**src/rtl/shift_pkg.sv**
```systemverilog
// Shared encodings for the iterative shifter: operation codes and FSM states.
package shift_pkg;

  typedef enum logic [1:0] {
    SH_SLL = 2'b00,
    SH_SRL = 2'b01,
    SH_SRA = 2'b10,
    SH_ROR = 2'b11
  } shift_op_e;

  typedef enum logic [1:0] {
    IDLE  = 2'b00,
    SHIFT = 2'b01,
    DONE  = 2'b10
  } state_e;

endpackage

```
**src/rtl/shift_step.sv**
```systemverilog
// Combinational single-step shifter: moves value by a small amount (at most one
// STEP) using the requested operation. SRA takes its fill bit from the caller.
module shift_step
  import shift_pkg::*;
#(
  parameter int  WIDTH   = 32,
  localparam int SHAMT_W = $clog2(WIDTH)
) (
  input  logic [WIDTH-1:0]   value,
  input  shift_op_e          op,
  input  logic [SHAMT_W-1:0] amount,
  input  logic               fill,
  output logic [WIDTH-1:0]   shifted
);

  logic [SHAMT_W-1:0] ror_back;
  logic [WIDTH-1:0]   fill_mask;

  // Rotating right by n equals (v >> n) | (v << (WIDTH-n)); taking WIDTH-n
  // modulo WIDTH keeps a zero amount from shifting everything out.
  always_comb begin
    ror_back  = -amount;
    fill_mask = fill ? ~({WIDTH{1'b1}} >> amount) : '0;
    shifted   = value;
    case (op)
      SH_SLL: shifted = value << amount;
      SH_SRL: shifted = value >> amount;
      SH_SRA: shifted = (value >> amount) | fill_mask;
      SH_ROR: shifted = (value >> amount) | (value << ror_back);
    endcase
  end

endmodule

```
**src/rtl/iter_shifter.sv**
```systemverilog
// Multi-cycle barrel-shifter replacement: shifts at most STEP bits per clock
// and reports completion with a one-cycle done pulse.
module iter_shifter
  import shift_pkg::*;
#(
  parameter int  WIDTH   = 32,
  parameter int  STEP    = 1,
  localparam int SHAMT_W = $clog2(WIDTH)
) (
  input  logic               clk,
  input  logic               reset,
  input  logic               start,
  input  logic [1:0]         op,
  input  logic [WIDTH-1:0]   data_in,
  input  logic [SHAMT_W-1:0] shamt,
  output logic               busy,
  output logic               done,
  output logic [WIDTH-1:0]   result
);

  localparam logic [SHAMT_W:0] STEP_W = (SHAMT_W + 1)'(STEP);

  state_e             state, next_state;
  shift_op_e          op_q, step_op;
  logic               sign_q, step_fill, accept;
  logic [SHAMT_W-1:0] remaining, step_rem, step_amt, rem_next;
  logic [WIDTH-1:0]   step_in, step_out;

  assign accept = start && (state != SHIFT);
  assign busy   = (state == SHIFT);
  assign done   = (state == DONE);

  // The accepting edge already performs the first step on data_in, so done
  // lands max(1, ceil(shamt/STEP)) cycles after start and shamt <= STEP is
  // a single-cycle operation.
  always_comb begin
    step_in   = result;
    step_op   = op_q;
    step_fill = sign_q;
    step_rem  = remaining;
    if (accept) begin
      step_in   = data_in;
      step_op   = shift_op_e'(op);
      step_fill = data_in[WIDTH-1];
      step_rem  = shamt;
    end
    step_amt = ({1'b0, step_rem} < STEP_W) ? step_rem : STEP_W[SHAMT_W-1:0];
    rem_next = step_rem - step_amt;
  end

  shift_step #(.WIDTH(WIDTH)) u_step (
    .value   (step_in),
    .op      (step_op),
    .amount  (step_amt),
    .fill    (step_fill),
    .shifted (step_out)
  );

  always_comb begin
    next_state = state;
    case (state)
      IDLE:    if (accept) next_state = (rem_next == '0) ? DONE : SHIFT;
      SHIFT:   if (rem_next == '0) next_state = DONE;
      DONE:    next_state = accept ? ((rem_next == '0) ? DONE : SHIFT) : IDLE;
      default: next_state = IDLE;
    endcase
  end

  // result doubles as the accumulator; it only moves on acceptance or in SHIFT.
  always_ff @(posedge clk or posedge reset) begin
    if (reset) begin
      state     <= IDLE;
      result    <= '0;
      remaining <= '0;
      op_q      <= SH_SLL;
      sign_q    <= 1'b0;
    end else begin
      state <= next_state;
      if (accept || state == SHIFT) begin
        result    <= step_out;
        remaining <= rem_next;
      end
      if (accept) begin
        op_q   <= shift_op_e'(op);
        sign_q <= data_in[WIDTH-1];
      end
    end
  end

endmodule

```
**config.mk**
```make
export PLATFORM = asap7
export DESIGN_NAME = iter_shifter
export DESIGN_NICKNAME = d
export VERILOG_FILES = /design/src/rtl/shift_pkg.sv /design/src/rtl/shift_step.sv /design/src/rtl/iter_shifter.sv
export SDC_FILE = /design/constraint.sdc
export NUM_CORES = 1
export LEC_CHECK = 0
export BUFFER_PORTS_ARGS = -buffer_cell BUFx2_ASAP7_75t_R
export CAP_MARGIN = 20
export CORE_MARGIN = 2.5
export CORE_UTILIZATION = 25
export CORNER = TC
export DETAILED_ROUTE_END_ITERATION = 6
export SKIP_CTS_REPAIR_TIMING = 1
export SLEW_MARGIN = 20
export SYNTH_ARGS = -nofsm -noshare
export SYNTH_HDL_FRONTEND = slang
export SYNTH_SLANG_ARGS = --single-unit
```
**constraint.sdc**
```tcl
# times in ps, capacitances in fF
create_clock -name clk -period 550 [get_ports clk]
set_input_delay 27.5 -clock clk [delete_from_list [all_inputs] [get_ports clk]]
set_output_delay 27.5 -clock clk [all_outputs]
set_load 10 [all_outputs]
```
* Word-level counts from Yosys, hierarchy flattened
Cells that the tools add are included.
** Storage, ports and cells
- Output and inout port bits :: 34
- Logic and storage cells :: 41
- Flip-flop bits (word level) :: 42
- Input port bits :: 42
** Cells by class
- $add $sub $neg :: 2
- Shift operators :: 4
- Reduce and logical (&&, ||, !) cells :: 6
- Equality and inequality tests :: 8
- $lt $le $gt $ge :: 1
- Bitwise logic cells :: 3
- Muxes and demuxes :: 12
** Operator list (number)
- one-hot mux 32 bit (4 select lines) :: 1
- 2-to-1 mux 32 bit :: 2
- OR 32 bit :: 2
- left shift 32 x 5 -> 32 bit :: 2
- NOT 32 bit :: 1
- >> shifter 32 x 5 -> 32 bit :: 1
- >> shifter 32 x 5 -> 32 bit, first input constant :: 1
- 2-to-1 mux 2 bit :: 5
- 2-to-1 mux 5 bit :: 2
- == test 2 bit, second input constant :: 3
- one-hot mux 2 bit (3 select lines) :: 1
- zero test 5 bit :: 1
- < comparator 5 x 1 -> 1 bit, second input constant :: 1
- negator 5 bit :: 1
- subtractor 5 bit :: 1
- == test 2 x 1 -> 1 bit, second input constant :: 2
- zero test 2 bit :: 2
- inequality test 2 x 1 -> 1 bit, second input constant :: 2
- inequality test 2 bit, second input constant :: 1
- AND reduction 2 bit :: 1
- logical AND 1 bit :: 1
- logical OR 1 bit :: 1
- 2-to-1 mux 1 bit :: 1

* Logic depth before layout (Yosys ltp)
Gate-level depths: netlist (run 1).
- Word-level depth :: 10
- Depth in mapped cells :: 9
- Depth with buffers taken out :: 6

* Cells and area by module
A second synthesis (run 1) with hierarchy kept.
** Unflattened totals
- Cells, all modules :: 1190
- Area total of the unflattened synthesis :: 127.269 sq um
** Modules (own cells, without submodules)
- shift_step :: instances 1, area an instance 91.475 sq um, cells an instance 911
- iter_shifter :: instances 1, area an instance 35.794 sq um, cells an instance 279

* Worst setup path after synthesis (run 1)
No wires, ideal clock.
- Path kind :: flip-flop to flip-flop
- Start point :: reg state[0]
- End point :: reg remaining[3]
- Path slack :: 248.7 ps
- Stages on the path, launching flop included :: 9
- Data arrival time :: 279.1 ps
- Setup time :: 22.2 ps
- Path buffers :: 3
- Cells stage by stage :: DFFASRHQNx1 > BUFx2 > INVx1 > AND2x4 > NOR2x1 > BUFx3 > BUFx3 > NAND2x1 > AND4x1
** RTL lines
- start: declaration :: line iter_shifter.sv:23 : state_e state, next_state;
- start signal: assignment :: line iter_shifter.sv:78 : state <= next_state;
- == test 2 x 1 -> 1 bit
- named net busy :: line iter_shifter.sv:16 : output logic busy,
- logical OR 1 bit :: line iter_shifter.sv:79 : if (accept || state == SHIFT) begin
- end signal: assignment :: line iter_shifter.sv:81 : remaining <= rem_next;
- end: declaration :: line iter_shifter.sv:26 : logic [SHAMT_W-1:0] remaining, step_rem, step_amt, rem_next;
The timed path passes the listed nets, and every way through them passes these cells.
A chain may end at the register's enable or synchronous reset.

* Final worst setup path (run 1)
- Start point :: reg state[1]
- End point :: reg result[12]
** On the way
- Longest elaborated chain between the ends :: 10
** Ends and longest elaborated chain
- parallel branches: the longest is 10 deep, another holds < comparator 5 x 1 -> 1 bit
- end signal: assignment :: line iter_shifter.sv:80 : result <= step_out;
- end: declaration :: line iter_shifter.sv:18 : output logic [WIDTH-1:0] result
Parallel ways; which one is timed is not known.

==> results.md, run 1 <==
Floorplanning:
- The die covers approximately 370 um^2.
- The standard-cell row count is approximately 50.
- The die is 19.2 um tall.
- The die is slightly below 20 um wide.
- The count of boundary I/O pins is 76.
- The region available for standard cell placement spans between 150 and 200 um^2.
- The initial utilization of the core area, before any placement, comes to 0.259.

Run:
- The number of max-cap violations is 0.

Drt:
- After detailed routing, the number of remaining DRC violations is 0.
- The count of TritonRoute iterations in the first routing pass is 4.
- Detailed routing inserted a total of 4287 vias.
- The average routed wire per standard cell is between 2 and 2.5 um.
- For this block, the routed nets add up to 1450 um of wire.
- The number of DRC violations after detailed-routing iteration 0 is around 130.
- In this run the remaining antenna-violating nets after routing total 0.
- The ratio of routed vias to standard cells is 7.09.

Final layout:
- The finished cells cover between 50 and 60 um^2.
- The number of filler cells placed in the layout is about 960.
- For this run, the share of the core covered by cells in the final layout is 0.304.
- The number of nets in the layout is 546.
- The ratio of cells with drive above 1 in the final layout is 0.334.
- The count of inserted antenna diode cells is 0.
- The sequential cells in the finished layout cover a total of 15.9 um^2.
- Summing all multi-input logic gate instances after layout gives approximately 30 um^2.
- The area growth from synthesis to layout is 17.3%.

Pwr:
- Power spread over the standard cell area amounts to roughly 17000 nW/um^2.
- The analysis attributes to cell leakage a power of around 39 nW.
- IR analysis of the VDD net gives a maximum drop of 3200 uV.
- The total power consumption of the routed design is around 980 uW.

Place:
- Detailed placement finished with a half-perimeter wire length of 1100 um.
- Timing analysis after detailed placement gives a worst setup slack of about 140 ps.
- The weighted congestion at the end of routability-driven global placement is between 0.5 and 0.6.
- Port buffering added 75 buffers.
- The total placed instance area is between 50 and 60 um^2.

CTS:
- Clock latency on the worst-skew pair, taken at its later pin, is 57 ps.
- The clock input transition at the sequential cells of the worst setup and hold paths is 23 ps.
- TritonCTS built the clock tree.
- CTS saw between 40 and 50 sinks.
- The clock passes through at most 2 buffers.
- The H-tree was split into 2 levels.
- In this run, CTS created clock tree buffers numbering 5.
- The root buffer cell is BUFx4.

Setup path:
- By startpoint and endpoint, the worst setup path is classified as flop to flop.
- The most critical setup path has its endpoint at result[12]$_DFFE_PP0P_.
- The startpoint identified for the worst register-to-register timing path is state[1]$_DFFE_PP0P_.
- The kind of start point of the critical path is a flop.
- The required time of the critical path is approximately 590 ps.
- The cell count of the worst reg-to-reg path is 8.
- The critical-path maximum fanout is 29.
- The critical register-to-register path endpoint is result[12]$_DFFE_PP0P_.
- The slack of the worst reg-to-reg path is roughly 130 ps.
- The most critical setup path has its startpoint at state[1]$_DFFE_PP0P_.
- Data arrives at the worst endpoint at approximately 460 ps.
- The endpoint kind of the worst setup timing path is a flop.

Logic synthesis:
- Of the synthesized area, sequential elements account for 0.316.
- Each instance of the synthesized netlist takes up on average approximately 0.12 um^2.
- The async set-or-reset flop fraction in the synthesized netlist is 1.00.
- Synthesis produced a netlist whose cell count is between 400 and 500.
- For this run, the leading register cell type out of synthesis is DFFASRHQNx1.
- The flip-flop and latch count after synthesis is 42.
- The count of warnings emitted by yosys is 1.
- The mapped netlist covers slightly above 50 um^2.
- The biggest area consumer among synthesized cells is DFFASRHQNx1.
- By area the synthesized netlist is led by DFFASRHQNx1 (32%), NAND2x1 (8.7%), OA211x2 (8.1%).
- The distinct cell type count of the synthesized netlist is 32.
- The commonest cells after synthesis are NAND2x1 (50), DFFASRHQNx1 (42), INVx1 (41), OA211x2 (35), NOR2x1 (30).
- NAND2x1 is the most common cell in the netlist.
- The share of synthesized area in the top cell type comes to 0.316.

STA:
- Setup total negative slack on the finished layout was measured at 0 ps.
- Setup repair after global routing left no endpoint under its margin.
- Setup violations remaining at the end of the flow were counted as 0.
- Dividing the final minimum period by the clock period gives 0.759.
- The clock period minus final worst setup slack is 417 ps.
- The transition time at the pin with the least slew margin is between 150 and 200 ps.
- The remaining max-slew budget at the tightest pin is 0.395.
- The fmax is about 2.4 GHz.
- The final count of pins violating max slew is 0.
- Clock skew on the completed layout was measured at 2.90 ps.
- The setup slack of the critical path after layout is between 100 and 150 ps.
- The count of endpoints failing hold in the final timing report was 0.

GRT:
- The pin count of the biggest net entering global routing is 43.
- The first global-routing pass estimated approximately 2200 um of wire.
- The aggregate global routing overflow is 0.
- The via count of the first global-routing pass was roughly 3800.
- The total track usage is 0.0463.

Outcome:
- The flow ran to the end, and the final reports show no timing, DRC or antenna violations.

Worst hold path:
- The min-delay analysis places its worst path in the category primary input to flop.
-- worst min path at each step --
stage / startpoint / end / slack [ps] / cells after the start
final: data_in[30] / result[30]$_DFFE_PP0P_ / 8 / 3
after global routing: data_in[30] / result[30]$_DFFE_PP0P_ / 5 / 3
after detailed placement: op[1] / op_q[1]$_DFF_PP0_ / 59 / 3
after global placement: op[1] / op_q[1]$_DFF_PP0_ / 59 / 3
after floorplan: op[1] / op_q[1]$_DFF_PP0_ / 38 / 2
after CTS: op[1] / op_q[1]$_DFF_PP0_ / -6 / 3
-- routing by layer --
layer / global-route usage / up-vias / wire length [um]
M1: - / 1597 / -
M2: 0.109 / 2361 / 575
M3: 0.0840 / 297 / 632
M4: 0.0248 / 32 / 206
M5: 0.00837 / 0 / 35
M6: 0 / 0 / 0
M7: 0 / - / 0
-- worst max-delay path, cell delays in order, from the launching register on --
cell	delay, ps
DFFASRHQNx1	71
INVx2	13
BUFx3	38
OA211x2	44
AO21x1	45
NAND2x1	68
BUFx3	50
AND4x1	37
AO221x1	22
-- logic make-up after synthesis --
family,share of synthesized area
simple gates,0.278
buf+inv,0.100
xor+xnor,0.00318
other cells,0.000867
flops,0.316
compound gates,0.303
-- per-stage QoR --
stage,hold WS (ps),std cells
floorplan,37.7,451
global placement,58.7,598
detailed placement,59.2,598
CTS,-6.35,604
global route,4.73,605
finish,7.97,605
-- cell type report --
class | instances | share of cell area
multi-input combinational | 286 | 0.498
sequential | 42 | 0.269
timing repair buffer | 85 | 0.109
tap | 102 | 0.0503
inverter | 42 | 0.0315
tie | 42 | 0.0310
clock buffer | 6 | 0.0116
-- cells in the final DEF (no fill, tap or decap), drive strengths merged, types with 11 or more instances in the layout --
| cell type | netlist | layout |
|---|---|---|
| AND2 | 21 | 21 |
| AO221 | 20 | 20 |
| BUF | 39 | 91 |
| AO21 | 31 | 31 |
| NAND2 | 50 | 50 |
| DFFASRHQN | 42 | 42 |
| OA211 | 35 | 35 |
| TIEHI | 1 | 42 |
| AOI21 | 22 | 22 |
| NOR2 | 30 | 30 |
| AND4 | 20 | 20 |
| AO32 | 11 | 11 |
| INV | 42 | 42 |
-- report_power, final --
group,total (mW),internal [mW],switching [mW]
sequential,0.186,0.165,0.0213
combinational,0.744,0.291,0.453
clock,0.0517,0.0227,0.0291
-- state kept, by name, summed over array words and instances (netlist names) --
signal and cells:
sign_q 1, remaining 5, result 32, state 2
op_q 2
(Power assumes the default switching activity.)
==> inputs of run 2 (changes only) <==
Clock period 550 ps to 360 ps, I/O delays scaled along.
==> results.md, run 2 (same netlist as run 1, synthesis figures left out) <==
Outcome:
- The flow ran to the end, but the final reports show violations.
- The final reports fail on hold timing.

Drt:
- In the detailed route, the total length drawn on M3 is about 650 um.
- The number of nets with antenna violations after detailed routing is 0.
- The first routing iteration left 93 violations.
- The first detailed-routing pass ran for 4 iterations.
- The average routed wire per standard cell is between 2 and 2.5 um.
- The ratio of routed vias to standard cells is a little over 7.
- For this block, the routed nets add up to around 1500 um of wire.
- The detailed router placed about 4400 vias in this run.
- The wire length on M4 is between 150 and 200 um.
- The highest metal layer carrying signal wires in the routed design is M5.
- For this run, design rule violations remaining after detail routing come to 0.
- The detailed router put a total of 585 um of wire on M2.

Floorplanning:
- The floorplan step defined a die boundary enclosing approximately 370 um^2.
- The initialized floorplan defines 51 standard-cell rows.
- The initial standard-cell utilization of the core is 0.259.
- The count of boundary I/O pins is 76.
- The total area inside the core boundary comes to 195 um^2.
- The die is 19.2 um tall.
- The die is approximately 19 um wide.

STA:
- In the finished design, the share of the clock period the worst path needs comes to 0.953.
- The worst hold margin is -3.28 ps.
- The setup TNS after final layout is 0 ps.
- Setup repair after global routing left no endpoint under its margin.
- In this run the tightest slew margin relative to its limit is 0.378.
- The count of endpoints failing hold in the final timing report came to 3.
- The final setup violation count is 0.
- The worst clock skew is a little over 4 ps.
- The final count of pins violating max slew is 0.
- The clock period could shrink to between 300 and 400 ps.
- At the pin with the least slew margin, the transition time is 199 ps.
- The fmax is between 2 and 3 GHz.

Final layout:
- The register cell area after layout is between 15 and 20 um^2.
- The final layout contains 559 nets.
- The area of the multi-input gates is between 20 and 30 um^2.
- The area growth from synthesis to layout is 19.9%.
- The repair_antennas step left the layout with diodes totalling 0.
- The layout has between 900 and 1000 filler cells.
- The post-route non-filler standard cell count is 620.
- More flip-flops sit in one register than any other, and that register is result.
- The final cell area excluding filler cells is a little over 60 um^2.
- The largest registers in the layout are result x32, remaining x5.
- The most common library cell in the layout ignoring fill and taps is BUFx2.
- In the final layout, the share of cells above drive strength 1 is 0.353.
- The number of flip-flops in the largest register is 32.
- The library cells used most frequently in the layout, excluding fill and tap cells, are BUFx2 (81), NAND2x1 (50), DFFASRHQNx1 (42), TIEHIx1 (42), INVx1 (40).

Setup path:
- On the worst path, the slowest cell contributes a delay of 73 ps.
- The cell count of the worst reg-to-reg path is 7.
- The critical path is of the flop to flop type.
- The endpoint kind of the worst setup timing path is a flop.
- Broken down by cell family, the worst path's largest delay share belongs to buffers and inverters.
- The kind of start point of the critical path is a flop.
- The startpoint of the worst-slack reg-to-reg timing path is state[0]$_DFFE_PP0P_.
- For the worst setup path, the data required time is a little over 400 ps.
- The slack of the worst reg-to-reg path is between 15 and 20 ps.
- The critical path contains buffers and inverters numbering 3 combined.
- The critical register-to-register path endpoint is result[19]$_DFFE_PP0P_.
- At the worst endpoint, the arrival time is slightly below 400 ps.
- Of all nets on the critical path, the largest fanout is 57.
- Traced cell by cell, the critical path runs through BUFx3, INVx1, AND2x4, NOR2x1, BUFx6f, OR4x1, OA211x2.
- For this design, the slowest cell found on the critical path is DFFASRHQNx1.

CTS:
- Clock tree synthesis found a total of 42 sinks.
- The clock passes through at most 2 buffers.
- The root buffer cell is BUFx4.
- TritonCTS created 5 clock buffers.
- TritonCTS built the clock tree.
- The maximum level of the CTS H-tree is 2.
- The source-to-sink clock delay at the later pin of the worst-skew pair is roughly 59 ps.
- Clock-pin slew was measured on the worst setup and hold paths at 28 ps.

Pwr:
- The total power consumption of the routed design is approximately 1.5 mW.
- IR analysis of the VDD net gives a maximum drop of between 4000 and 5000 uV.
- In this run the power density over the cells is between 20000 and 30000 nW/um^2.
- For this design the static power due to leakage is between 40 and 50 nW.

GRT:
- The via count of the first global-routing pass came to roughly 3900.
- In the global route stage, overall resource usage came out at 0.0466.
- The first global-routing pass estimated 2200 um of wire.
- The aggregate global routing overflow is 0.
- The pin count of the biggest net entering global routing is 58.

Place:
- The detailed-placement wirelength estimate is 1100 um.
- The instance count after placement with tap cells included is 606.
- The weighted congestion at the end of routability-driven global placement is 0.553.
- During placement, the flow inserted port buffers numbering 75.
- After detailed placement, the total cell area comes to just under 60 um^2.

Run:
- The number of max-cap violations is 0.

Worst hold path:
- In this run the worst hold path is classified as primary input to asynchronous set/reset pin.
run 2: cell types whose count changed in the layout (fill, tap and decap cells not counted), sizes merged:
cell / delta
INV: +1
BUF: +14
run 2: per-layer routing:
layer / global-route usage / up-vias
M1: - / 1625
M2: 0.110 / 2398
M3: 0.0850 / 314
M4: 0.0245 / 35
M5: 0.00815 / 0
M6: 0 / 0
M7: 0 / -
run 2: cell type report:
class                           count  area share
Tap cell                          102      0.0491
Clock buffer                        7      0.0147
Clock inverter                      1     0.00145
Sequential cell                    42       0.263
Multi-Input combinational cell    286       0.486
Timing Repair Buffer               98       0.124
Inverter                           42      0.0308
Tie cell                           42      0.0304
run 2: worst reg2reg max path, delay by kind of cell (launching register included):
kind / cells / stage delay, ps
AND/OR/NAND/NOR: 3 / 125
AO/OA/AOI/OAI: 1 / 38
buffers and inverters: 3 / 102
flip-flops: 1 / 73
run 2: worst max path at each step:
stage / slack, ps / start / end / cells past startpoint
5_1_grt: 9 / state[1]$_DFFE_PP0P_ / result[25]$_DFFE_PP0P_ / 7
3_3_place_gp: 32 / state[1]$_DFFE_PP0P_ / remaining[1]$_DFFE_PP0P_ / 7
3_5_place_dp: 26 / state[1]$_DFFE_PP0P_ / remaining[1]$_DFFE_PP0P_ / 7
6_report: 17 / state[0]$_DFFE_PP0P_ / result[19]$_DFFE_PP0P_ / 7
2_1_floorplan: 59 / state[0]$_DFFE_PP0P_ / remaining[3]$_DFFE_PP0P_ / 8
4_1_cts: 26 / state[1]$_DFFE_PP0P_ / result[19]$_DFFE_PP0P_ / 7
run 2: metrics by stage:
stage                     hold slack, ps  utilization  worst slack [ps]
after floorplan                     28.2            -              58.7
after global placement              49.1        0.303              32.2
after detailed placement            49.5        0.303              26.0
after CTS                          -17.4        0.308              25.7
after global routing               0.986        0.311              9.23
final                              -3.28        0.311              17.0
run 2: report_power, final:
group	internal [mW]	total [mW]	leakage, nW	switching, mW
logic	0.453	1.15	31.9	0.695
clock network	0.0474	0.0975	1.24	0.0501
registers	0.252	0.285	7.36	0.0333
total	0.753	1.53	40.5	0.779
==> inputs of run 3 (changes only) <==
--- a/config.mk
+++ b/config.mk
@@ -13,2 +13,3 @@
 export DETAILED_ROUTE_END_ITERATION = 6
+export SETUP_SLACK_MARGIN = 50.0
 export SKIP_CTS_REPAIR_TIMING = 1
--- a/constraint.sdc
+++ b/constraint.sdc
@@ -4,2 +4,2 @@
 set_output_delay 18 -clock clk [all_outputs]
-set_load 10 [all_outputs]
+set_load 2 [all_outputs]
==> results.md, run 3 (same netlist as run 1, synthesis figures left out) <==
Outcome:
- The run finished, with violations left.
- The final reports fail on hold timing.

CTS:
- CTS placed an instance of BUFx4 at the clock tree root.
- TritonCTS created 5 clock buffers.
- The clock passes through at most 2 buffers.
- For this design, the sink count on the clock tree is between 40 and 50.
- The clock input transition at the sequential cells of the worst setup and hold paths is 27 ps.
- In this run the number of H-tree levels came out at 2.
- The TritonCTS clock tree is done.
- The source-to-sink clock delay at the later pin of the worst-skew pair is roughly 58 ps.

Place:
- Buffers placed on the I/O ports in this run total between 70 and 80.
- The detailed-placement wirelength estimate is 1100 um.
- The congestion estimate from routability-driven global placement came to ~0.55.
- Before CTS, the worst setup slack after placement is approximately 26 ps.
- The total placed instance area is 59.1 um^2.
- Including well taps, the total number of placed cells is a little over 600.

Floorplanning:
- The standard-cell row count is between 50 and 60.
- In this run the standard cell core region covers approximately 200 um^2.
- The initial standard-cell utilization of the core is 0.259.
- The chip width is 19.2 um.
- The floorplan step set the die height to 19.2 um.
- For this design the top-level I/O count stands at between 70 and 80.
- The die covers around 370 um^2.

STA:
- Of the available clock period, the critical path in the final layout requires 0.893.
- The transition time at the pin with the least slew margin is approximately 200 ps.
- The setup slack of the critical path after layout is 38.5 ps.
- Between clock sinks in the finished design, the worst skew comes to ~3.6 ps.
- On the final layout, the worst hold slack is -1.75 ps.
- For the final routed database, the setup TNS stands at 0 ps.
- The final count of pins violating max slew is 0.
- The fmax is just over 3 GHz.
- The smallest clock period supported by the final layout is computed as 321 ps.
- The count of endpoints failing hold in the final timing report is 2.
- The remaining max-slew budget at the tightest pin is 0.388.
- The final setup violation count is 0.
- Setup repair after global routing could not meet its margin everywhere.

Final layout:
- The number of filler cells placed in the layout is between 900 and 1000.
- At the end of the flow, the number of nets in the layout was 575.
- The final cell area excluding filler cells is 62.4 um^2.
- The count of inserted antenna diode cells is 0.
- The largest registers in the layout are result x32, remaining x5.
- The most common library cell in the layout ignoring fill and taps is BUFx2.
- The ratio of cells with drive above 1 in the final layout is 0.375.
- The register with the most flip-flops in the layout has 32 of them.
- The post-route non-filler standard cell count is roughly 640.
- result holds more flip-flops than any other register.
- The library cells used most frequently in the layout, excluding fill and tap cells, are BUFx2 (82), NAND2x1 (50), DFFASRHQNx1 (42), TIEHIx1 (42), INVx1 (40).
- From synthesis to final layout, the design area changed by 23.6%.

Drt:
- The number of DRC violations after detailed-routing iteration 0 is 115.
- The average routed wire per standard cell is around 2.3 um.
- The ratio of routed vias to standard cells is about 7.0.
- In this run the remaining antenna-violating nets after routing total 0.
- The number of remaining DRC errors is 0.
- The detailed router placed ~4500 vias in this run.
- The count of TritonRoute iterations in the first routing pass is 4.
- Summed over all layers, the routed wires come to roughly 1500 um.

Setup path:
- The worst setup path is captured at a flop.
- The critical path is of the flop to flop type.
- The startpoint of the worst setup timing path is state[0]$_DFFE_PP0P_.
- The cell count of the worst reg-to-reg path is 7.
- Across all register-to-register paths, the minimum setup slack is around 39 ps.
- The data arrival time of the critical path is ~370 ps.
- The kind of start point of the critical path is a flop.
- The startpoint of the worst-slack reg-to-reg timing path is state[0]$_DFFE_PP0P_.
- The critical register-to-register path endpoint is result[19]$_DFFE_PP0P_.
- The required time of the critical path is roughly 410 ps.
- The critical-path maximum fanout is between 50 and 60.

GRT:
- In the global route stage, overall resource usage came out at 0.0466.
- The wire length of the first global-routing pass is 2200 um.
- The via count of the first global-routing pass is a little under 4000.
- The aggregate global routing overflow is 0.
- The pin count of the biggest net entering global routing is 58.

Pwr:
- The maximum vdd drop is about 4500 uV.
- For this design the static power due to leakage is approximately 44 nW.
- In this run the power density over the cells is ~22000 nW/um^2.

Run:
- The tool flagged a number of max-cap violations equal to 0.

Worst hold path:
- The path class of the tightest hold or removal check is primary input to asynchronous set/reset pin.
run 3: changes by cell type in the layout (fill, tap and decap cells not counted), sizes merged:
| cell | previous run | this run |
|---|---|---|
| BUF | 105 | 121 |
run 3: how the worst max path moves through the flow:
| stage | end | depth (start not counted) |
|---|---|---|
| 2_1_floorplan | remaining[1]$_DFFE_PP0P_ | 6 |
| 6_report | result[19]$_DFFE_PP0P_ | 7 |
| 5_1_grt | remaining[1]$_DFFE_PP0P_ | 7 |
| 3_5_place_dp | remaining[1]$_DFFE_PP0P_ | 7 |
| 4_1_cts | result[19]$_DFFE_PP0P_ | 7 |
| 3_3_place_gp | remaining[1]$_DFFE_PP0P_ | 7 |
run 3: layout make-up:
class                   instances  area (um^2)  area share
clock buffers                   7        0.889      0.0143
inverters                      42         1.87      0.0299
repair buffers                114         9.36       0.150
flip-flops and latches         42         15.9       0.255
clock inverters                 1       0.0875     0.00140
multi-input cells             286         29.5       0.472
well taps                     102         2.97      0.0477
tie cells                      42         1.84      0.0294
run 3: worst max-delay path: stages (launching register included):
cell         delay, ps
DFFASRHQNx1         73
BUFx6f              33
INVx1               18
AND2x4              24
NOR2x1              12
BUFx6f              37
OR4x1               53
OA211x2             38
run 3: layer usage:
layer	track usage	vias up	wire length [um]
M7	0	-	0
M1	-	1657	-
M6	0	0	0
M4	0.0245	31	211
M2	0.110	2439	573
M3	0.0850	323	672
M5	0.00815	0	26
run 3: where the power goes:
group	internal [mW]	total (mW)	switching (mW)
Combinational	0.487	1.01	0.526
Sequential	0.252	0.285	0.0331
Clock	0.0474	0.0973	0.0499
run 3: through the flow:
step	total power, mW	util
finish	1.40	0.320
global route	1.46	0.320
CTS	1.36	0.308
detailed placement	1.26	0.303
global placement	1.25	0.303
floorplan	1.11	-
